**config.mk**
```make
export PLATFORM = asap7
export DESIGN_NAME = dcache_ctrl
export DESIGN_NICKNAME = d
export VERILOG_FILES = /design/src/rtl/cache_pkg.sv /design/src/rtl/dcache_array.sv /design/src/rtl/dcache_ctrl.sv
export SDC_FILE = /design/constraint.sdc
export NUM_CORES = 2
export LEC_CHECK = 0
export ABC_AREA = 1
export BUFFER_PORTS_ARGS = -buffer_cell BUFx2_ASAP7_75t_R
export CORE_ASPECT_RATIO = 1.5
export CORE_MARGIN = 1
export CORE_UTILIZATION = 68
export CORNER = TC
export DETAILED_ROUTE_END_ITERATION = 12
export HOLD_SLACK_MARGIN = 12.0
export PLACE_DENSITY = 0.94
export SLEW_MARGIN = 30
export SYNTH_ARGS = -nofsm -noshare
export SYNTH_HDL_FRONTEND = slang
export SYNTH_HIERARCHICAL = 1
export SYNTH_MINIMUM_KEEP_SIZE = 0
export SYNTH_SLANG_ARGS = --single-unit
```
**constraint.sdc**
```tcl
# times in ps, capacitances in fF
create_clock -name clock -period 1500 [get_ports clock]
set_input_delay 75 -clock clock [delete_from_list [all_inputs] [get_ports clock]]
set_output_delay 75 -clock clock [all_outputs]
set_load 5 [all_outputs]
```
**src/rtl/cache_pkg.sv**
```systemverilog
// Purpose: shared geometry, state encoding and address helpers for the data cache.
// Latency: n/a (types, constants and pure functions only).
// Backpressure: n/a.
package cache_pkg;

    // Default geometry; dcache_ctrl parameters take these as defaults and the
    // field widths below are derived from the same numbers.
    localparam int DEF_NUM_LINES  = 16;
    localparam int DEF_LINE_WORDS = 4;
    localparam int DEF_ADDR_WIDTH = 32;

    localparam int WORD_BITS   = $clog2(DEF_LINE_WORDS);
    localparam int OFFSET_BITS = WORD_BITS + 2;
    localparam int INDEX_BITS  = $clog2(DEF_NUM_LINES);
    localparam int TAG_BITS    = DEF_ADDR_WIDTH - OFFSET_BITS - INDEX_BITS;

    typedef enum logic [1:0] {
        IDLE      = 2'd0,
        WRITEBACK = 2'd1,
        REFILL    = 2'd2
    } state_t;

    typedef logic [TAG_BITS-1:0]       tag_t;
    typedef logic [INDEX_BITS-1:0]     index_t;
    typedef logic [WORD_BITS-1:0]      word_sel_t;
    typedef logic [DEF_ADDR_WIDTH-1:0] addr_t;

    function automatic word_sel_t addr_word(input addr_t addr);
        return addr[OFFSET_BITS-1:2];
    endfunction

    function automatic index_t addr_index(input addr_t addr);
        return addr[OFFSET_BITS+INDEX_BITS-1:OFFSET_BITS];
    endfunction

    function automatic tag_t addr_tag(input addr_t addr);
        return addr[DEF_ADDR_WIDTH-1:OFFSET_BITS+INDEX_BITS];
    endfunction

    // Word-aligned address of one beat of a line.
    function automatic addr_t beat_addr(input tag_t tag, input index_t index, input word_sel_t beat);
        return {tag, index, beat, 2'b00};
    endfunction

endpackage

```
**src/rtl/dcache_array.sv**
```systemverilog
// Purpose: tag/valid/dirty/data storage for the direct-mapped cache.
// Latency: combinational line read; word and metadata writes land on the next rising edge.
// Backpressure: none; the controller sequences all writes.
// Ports: index selects the line for both read and write; word_* writes one data word;
//        meta_* updates valid/dirty/tag; reset (active-low) clears valid and dirty only.
module dcache_array
    import cache_pkg::*;
#(
    parameter int NUM_LINES  = DEF_NUM_LINES,
    parameter int LINE_WORDS = DEF_LINE_WORDS
) (
    input  logic                         clock,
    input  logic                         reset,
    input  index_t                       index,
    output logic                         line_valid,
    output logic                         line_dirty,
    output tag_t                         line_tag,
    output logic [LINE_WORDS-1:0][31:0]  line_data,
    input  logic                         word_we,
    input  word_sel_t                    word_sel,
    input  logic [31:0]                  word_data,
    input  logic                         meta_we,
    input  logic                         meta_valid,
    input  logic                         meta_dirty,
    input  tag_t                         meta_tag
);

    logic [NUM_LINES-1:0]            valid_bits;
    logic [NUM_LINES-1:0]            dirty_bits;
    tag_t                            tag_mem  [NUM_LINES];
    logic [LINE_WORDS-1:0][31:0]     data_mem [NUM_LINES];

    assign line_valid = valid_bits[index];
    assign line_dirty = dirty_bits[index];
    assign line_tag   = tag_mem[index];
    assign line_data  = data_mem[index];

    // Only the state bits are reset; stale tags/data are harmless once valid is 0.
    always_ff @(posedge clock or negedge reset) begin
        if (!reset) begin
            valid_bits <= '0;
            dirty_bits <= '0;
        end else if (meta_we) begin
            valid_bits[index] <= meta_valid;
            dirty_bits[index] <= meta_dirty;
        end
    end

    always_ff @(posedge clock) begin
        if (word_we) begin
            data_mem[index][word_sel] <= word_data;
        end
        if (meta_we) begin
            tag_mem[index] <= meta_tag;
        end
    end

endmodule

```
**src/rtl/dcache_ctrl.sv**
```systemverilog
// Purpose: direct-mapped write-back write-allocate D-cache controller (FSM, hit logic, memory muxing).
// Latency: hits complete in the issuing cycle; misses take 1 + beats (x2 when the victim is dirty).
// Backpressure: cache_stall freezes the pipeline; each memory beat holds until mem_ack.
// Ports: cpu_* from/to the MEM stage; mem_* one-word beats to main memory; reset is async active-low.
module dcache_ctrl #(
    parameter int NUM_LINES  = cache_pkg::DEF_NUM_LINES,
    parameter int LINE_WORDS = cache_pkg::DEF_LINE_WORDS,
    parameter int ADDR_WIDTH = cache_pkg::DEF_ADDR_WIDTH
) (
    input  logic                  clock,
    input  logic                  reset,
    input  logic                  cpu_read_en,
    input  logic                  cpu_write_en,
    input  logic [ADDR_WIDTH-1:0] cpu_addr,
    input  logic [31:0]           cpu_write_data,
    output logic [31:0]           cpu_read_data,
    output logic                  cache_stall,
    output logic                  mem_req,
    output logic                  mem_we,
    output logic [ADDR_WIDTH-1:0] mem_addr,
    output logic [31:0]           mem_wdata,
    input  logic [31:0]           mem_rdata,
    input  logic                  mem_ack
);
    import cache_pkg::*;

    localparam word_sel_t LAST_BEAT = word_sel_t'(LINE_WORDS - 1);

    state_t    state, next_state;
    word_sel_t beat, next_beat;

    index_t    cpu_index;
    tag_t      cpu_tag;
    word_sel_t cpu_word;

    logic                        line_valid, line_dirty;
    tag_t                        line_tag;
    logic [LINE_WORDS-1:0][31:0] line_data;

    logic        word_we, meta_we, meta_valid, meta_dirty;
    word_sel_t   word_sel;
    logic [31:0] word_data;

    logic access, hit;

    assign cpu_index = addr_index(cpu_addr);
    assign cpu_tag   = addr_tag(cpu_addr);
    assign cpu_word  = addr_word(cpu_addr);

    assign access = cpu_read_en | cpu_write_en;
    assign hit    = line_valid && (line_tag == cpu_tag);

    // Outputs are masked by reset so the pipeline sees no stall while reset is held,
    // even with an access pending against the freshly invalidated array.
    assign cache_stall   = reset && access && ((state != IDLE) || !hit);
    assign cpu_read_data = (reset && hit) ? line_data[cpu_word] : 32'd0;

    dcache_array #(
        .NUM_LINES  (NUM_LINES),
        .LINE_WORDS (LINE_WORDS)
    ) u_array (
        .clock      (clock),
        .reset      (reset),
        .index      (cpu_index),
        .line_valid (line_valid),
        .line_dirty (line_dirty),
        .line_tag   (line_tag),
        .line_data  (line_data),
        .word_we    (word_we),
        .word_sel   (word_sel),
        .word_data  (word_data),
        .meta_we    (meta_we),
        .meta_valid (meta_valid),
        .meta_dirty (meta_dirty),
        .meta_tag   (cpu_tag)
    );

    always_ff @(posedge clock or negedge reset) begin
        if (!reset) begin
            state <= IDLE;
            beat  <= '0;
        end else begin
            state <= next_state;
            beat  <= next_beat;
        end
    end

    always_comb begin
        next_state = state;
        next_beat  = beat;
        mem_req    = 1'b0;
        mem_we     = 1'b0;
        mem_addr   = '0;
        mem_wdata  = 32'd0;
        word_we    = 1'b0;
        word_sel   = cpu_word;
        word_data  = cpu_write_data;
        meta_we    = 1'b0;
        meta_valid = 1'b1;
        meta_dirty = 1'b1;

        unique case (state)
            IDLE: begin
                if (access) begin
                    if (hit) begin
                        // Write wins when both enables are set.
                        if (cpu_write_en) begin
                            word_we = 1'b1;
                            meta_we = 1'b1;
                        end
                    end else begin
                        next_beat  = '0;
                        next_state = (line_valid && line_dirty) ? WRITEBACK : REFILL;
                    end
                end
            end

            WRITEBACK: begin
                // Victim shares the index; its tag is still in the array.
                mem_req   = 1'b1;
                mem_we    = 1'b1;
                mem_addr  = beat_addr(line_tag, cpu_index, beat);
                mem_wdata = line_data[beat];
                if (mem_ack) begin
                    if (beat == LAST_BEAT) begin
                        next_beat  = '0;
                        next_state = REFILL;
                    end else begin
                        next_beat = beat + 1'b1;
                    end
                end
            end

            REFILL: begin
                mem_req  = 1'b1;
                mem_addr = beat_addr(cpu_tag, cpu_index, beat);
                if (mem_ack) begin
                    word_we   = 1'b1;
                    word_sel  = beat;
                    word_data = mem_rdata;
                    if (beat == LAST_BEAT) begin
                        // Line becomes valid only once every word has arrived.
                        meta_we    = 1'b1;
                        meta_dirty = 1'b0;
                        next_beat  = '0;
                        next_state = IDLE;
                    end else begin
                        next_beat = beat + 1'b1;
                    end
                end
            end

            default: begin
                next_state = IDLE;
                next_beat  = '0;
            end
        endcase

        if (!reset) begin
            word_we = 1'b0;
            meta_we = 1'b0;
        end
    end

endmodule

```
### Yosys cells after proc, flatten, opt, wreduce, memory -nomap -nowiden

Memory sizes are Yosys's and may differ from the RTL's.
Index checks and enable logic that the tools add are counted.
Widths: inputs -> output; s select.

* bits of input ports: 101
* memories kept: 2
* output and inout port bits: 99
* bits in registers: 36
* RAM bits: 2432
* word-level logic and storage cells: 92

* reductions and logical operators: 14
* $add $sub $neg: 1
* order comparisons: 6
* bitwise logic cells: 2
* eq/ne operators: 11
* muxes and demuxes: 52

Memories
* u_array.data_mem: depth 16, bits a word 128, rd ports 1, clocked after memory_dff 0, wr ports 1, RTL line dcache_array.sv:31 `logic [LINE_WORDS-1:0][31:0] data_mem [NUM_LINES];`
* u_array.tag_mem: depth 16, bits a word 24, rd ports 1, clocked after memory_dff 0, wr ports 1, RTL line dcache_array.sv:30 `tag_t tag_mem [NUM_LINES];`

Operators by type and width (count)
* $mux 32: 7
* $bmux 32 s2: 2
* $mux 128: 1
* $demux 32 s2: 1
* $pmux 32 s2: 1
* $mux 2: 13
* $eq 24x24->1: 1
* $mux 1: 19
* $bwmux 16: 1
* $or 16x16->16: 1
* $ne 2x2->1 const B: 6
* $lt 2x3->1 const B: 3
* $bmux 1 s4: 2
* $logic_and 1x1->1: 7
* $pmux 2 s3: 1
* $reduce_and 6->1: 1
* $lt 4x5->1 const B: 1
* $demux 1 s4: 1
* $eq 2x2->1 const B: 2
* $ge 4x1->1 const B: 1
* $pmux 1 s2: 2
* $pmux 2 s2: 1
* $reduce_and 3->1: 1
* $add 2x1->2 const B: 1
* 9 further kinds: 9

### Depth between registers and ports, before layout

* depth after elaboration: 9
* mapped depth: 28
* mapped depth without buffers: 22

### By module

Netlist, hierarchy kept.

Modules (own cells, without submodules)
* dcache_array: times used 1, seq. area each 721.302 µm², cells each 14534, area an instance 1854.970 µm²
* dcache_ctrl: times used 1, seq. area each 1.516 µm², cells each 806, area an instance 73.294 µm²

### Worst setup path before layout

No wires, ideal clock.

* kind: input to register
* from: input port cpu_addr[4]
* to: memory u_array/data_mem[1][100] (netlist bit)
* library setup time: 21.3 ps
* cell stages on the path: 25
* path buffers: 7
* setup slack: 858.1 ps
* arrival time: 620.5 ps
* data required time: 1478.7 ps
* cell sequence: BUFx6f INVx4 BUFx4f BUFx3 BUFx2 NOR2x1 OAI21x1 AOI21x1 NOR2x1 NAND2x1 XNOR2x2 NAND3x1 INVx1 NAND2x1 NOR2x1 NAND2x1 NOR2x1 NAND2x1 AOI21x1 AND3x1 BUFx2 AND2x2 BUFx3 BUFx2 OAI21x1

* cells in the longest elaborated chain, start to end: 9
* elaborated cells on any way between the ends: 11
* those cells by class: eq/ne: 1; mux: 8; reduce/logical: 1; memory: 1

Ends and longest elaborated chain
* from (decl): RTL line dcache_ctrl.sv:14 `input logic [ADDR_WIDTH-1:0] cpu_addr,`
* $mem_v2 16x24
* named net line_tag[13]: RTL line dcache_ctrl.sv:37 `tag_t line_tag;`
* $eq 24x24->1: RTL line dcache_ctrl.sv:51 `assign hit = line_valid && (line_tag == cpu_tag);`
* $logic_and 1x1->1: RTL line dcache_ctrl.sv:51
* $mux 1: RTL line dcache_ctrl.sv:105 `if (hit) begin`
* $mux 1: RTL line dcache_ctrl.sv:104 `if (access) begin`
* $pmux 1 s2: RTL line dcache_ctrl.sv:102 `unique case (state)`
* $mux 1: RTL line dcache_ctrl.sv:159 `if (!reset) begin`
* named net word_we: RTL line dcache_ctrl.sv:40 `logic word_we, meta_we, meta_valid, meta_dirty;`
* $mux 1: RTL line dcache_array.sv:50 `if (word_we) begin`
* $mux 128 (not written as such): RTL line dcache_array.sv:51 `data_mem[index][word_sel] <= word_data;`
* to (decl): RTL line dcache_array.sv:31

The timed path passes the listed nets, and every way through them passes these cells. The select of a mux whose other input is x is not followed.

### Final worst setup path

* from: input port cpu_addr[5]
* to: memory u_array/data_mem[3][62] (netlist bit)

Same word-level chain as after synthesis.

==> results.yml <==
final_layout:
  fin_util_pct: 69.83
  diodes: 0
  fillers: 12560
  finalNetCount: 14710
  final_common_cell: "NOR2x1"
  area_growth_pct: 2.303
  design_area_sq_mm: 0.001973
  drive_above_1_share_pct: 9.458
  most-common-layout-cells: "NOR2x1, NAND2x1, DFFHQNx1, OAI21x1, AO21x1"
  layout.cells.non_filler: 15310
routing:
  first_pass_iters: 6
  drc: 0
  wl_m4_mm: 7.613
  viasPerCell: 8.743
  wl_per_cell_um: 3.023
  drt-initial-drc-count: 2686
  antenna_left: 0
  route.m3.wl_mm: 24.03
  vias: 133900
  m2_length_mm: 13.10
  drt-total-wl_mm: 46.29
sta:
  max_slew_margin_pct: -8.849
  min_period_over_period_pct: 70.16
  whs_ps: 31.75
  fin_crit_ps: 1052
  fin_setup_tns_ps: 0
  slew_viol_final: 44
  hold_viol: 0
  finalWorstSetupSlack_ps: 447.7
  worst_pin_slew_ps: 348.3
  fin_worst_skew_ps: 19.69
  rsz0062_at_grt: "false"
  fmax_ghz: 0.9503
  setup_viol: 0
grt:
  grt_max_degree: 195
  grt_usage_pct: 17.48
  overflow: 0
  grt_pass1_wl_mm: 67.72
  grt_pass1_vias: 120300
logic_synthesis:
  synth_seq_area_share_pct: 37.49
  syn_inst: 15340
  syn_area_sq_mm: 0.001928
  ys_ff_latch: 2468
  syn_area_per_cell_sq_um: 0.1257
  yosysWarnings: 33
  ys_types: 39
clock_network:
  cts_tree: "built"
  htreeDepth: 3
  clk_latency_ps: 120
  clk_pin_slew_ps: 19
  cts_buffers: 115
  cts_sinks: 2468
  cts-root-buf: "BUFx16f"
  cts_buffer_depth: 3
min_path:
  min_path_cells: 4
  hp-class: "in2reg"
pwr:
  finalPower_mw: 5.996
  pwr_density_cell_mw_per_mm2: 3040
  p_leak_nw: 1756
  peakVddDrop_mv: 2.536
die:
  die_area_sq_mm: 0.003057
  rows: 241
  start_util_pct: 68.26
  die_w_um: 45.48
  die_y_um: 67.22
  core_sq_mm: 0.002825
  io_pins: 200
run:
  maxCapViolCount: 0
setup_path:
  critPathRequiredTime_ps: 1597
  worstPathArrival_ps: 1150
  endpoint_kind: "flop"
  crit_fanout: 59
  rr_worst_depth: 22
  start_kind: "primary input"
  crit_type: "in2reg"
place:
  globalplace.congestion: 0.5897
  place_inst: 14980
  pre_cts_slack_ps: 404.4
  dp_hpwl_mm: 27.21
  dpl_cell_area_sq_mm: 0.001878
  io_buffer_count: 195
status:
  violations: "slew limit"
  status: "complete, but fails checks"
where the power goes:
group / internal [mW] / switching, mW
Combinational: 0.585 / 0.899
Clock: 0.931 / 0.690
Sequential: 2.60 / 0.289
Total: 4.12 / 1.88
synthesized netlist by cell type:
cell	number	area, sq um
NOR2x1	3067	268.3
NAND2x1	2458	215.0
DFFHQNx1	2432	709.2
OAI21x1	2326	271.3
AO21x1	1275	111.5
BUFx2	1145	83.47
OR3x1	834	72.96
AOI21x1	651	75.93
OA21x2	397	40.52
BUFx3	201	17.58
INVx1	186	8.136
AND2x2	68	5.949
NOR2x2	52	7.582
BUFx6f	43	6.269
DFFASRHQNx1	36	13.65
AO22x1	26	3.412
BUFx5	26	3.033
NAND2x2	18	2.624
BUFx4f	17	1.983
INVx2	17	0.9914
BUFx4	11	1.123
XNOR2x2	10	1.604
AND3x1	8	0.6998
AOI22x1	6	0.8748
XOR2x2	5	0.8019
BUFx12f	4	1.050
NAND3x1	4	0.6415
NOR3x1	3	0.4811
OR4x1	3	0.3062
TIEHIx1	2	0.08748
AND3x2	1	0.1021
AND4x1	1	0.1021
AND5x1	1	0.1166
AOI211x1	1	0.1750
INVx4	1	0.08748
INVx5	1	0.1021
NAND3x2	1	0.2916
OAI22x1	1	0.1458
TIELOx1	1	0.04374
flip-flops by register name, summed over array words and instances, names as in the netlist:
register,count
u_array/valid_bits,16
u_array/tag_mem,384
u_array/dirty_bits,16
beat,2
u_array/data_mem,2048
state,2
routing by layer:
layer | up-vias | global-route usage [%] | share of wire, %
M6 | 10 | 0.04026 | 0.13
M3 | 11610 | 38.69 | 52
M7 | - | 0.1078 | 0.089
M2 | 72550 | 37.56 | 28
M4 | 1102 | 4.795 | 16
M5 | 47 | 3.508 | 3.1
M1 | 48540 | - | -
logic make-up (layout without fill, tap and decap cells):
kind of cell / after synthesis / count (layout) / synth area share (%)
buffers and inverters: 1652 / 977 / 6.422
other: 3 / 45 / 0.006805
XOR/XNOR: 15 / 15 / 0.1248
AND/OR/NAND/NOR: 6519 / 6519 / 29.83
AO/OA/AOI/OAI: 4683 / 4683 / 26.13
flip-flops: 2468 / 2468 / 37.49
critical path: stages:
cell,delay (ps)
BUFx8,24
BUFx24,33
CKINVDCx14,31
BUFx24,38
BUFx6f,58
OAI21x1,37
AOI21x1,19
NOR2x1,21
NAND2x1,30
INVx1,22
NOR2x1,18
NOR2x1,15
NAND2x1,16
NOR2x1,17
INVx1,14
NOR2x1,14
NAND2x1,21
NOR2x1,21
NAND2x1,32
AOI21x1,23
AND3x1,36
INVx4,31
BUFx16f,36
BUFx24,40
NOR2x2,68
BUFx3,75
NAND2x1,48
OAI21x1,17
repair_timing:
item                      CTS  global route
setup buffers               0             0
resized for setup           0             0
hold endpoints to repair  455             0
hold buffers               48             0
area by class of cell:
class | instances | area [sq um] | share of cell area [%]
Multi-Input combinational cell | 11220 | 1082 | 54.85
Sequential cell | 2468 | 722.8 | 36.64
Timing Repair Buffer | 560 | 71.98 | 3.649
Clock buffer | 184 | 62.27 | 3.157
Tap cell | 603 | 17.58 | 0.8914
Inverter | 205 | 10.16 | 0.5152
Clock inverter | 28 | 3.937 | 0.1996
Tie cell | 45 | 1.968 | 0.09978
worst paths after layout:
path | from | endpoint | slack [ps]
setup / recovery | cpu_addr[5] | u_array/data_mem[3][62] | 448
hold reg to reg | u_array/data_mem[8][122] | u_array/data_mem[8][122] | 53
hold / removal | cpu_addr[17] | u_array/tag_mem[13][9] | 32
setup reg to reg | u_array/tag_mem[10][8] | u_array/data_mem[3][62] | 657
min in group asynchronous | reset | state[1] | 33
max in group asynchronous | reset | u_array/valid_bits[4] | 1417
(Power assumes the default switching activity.)
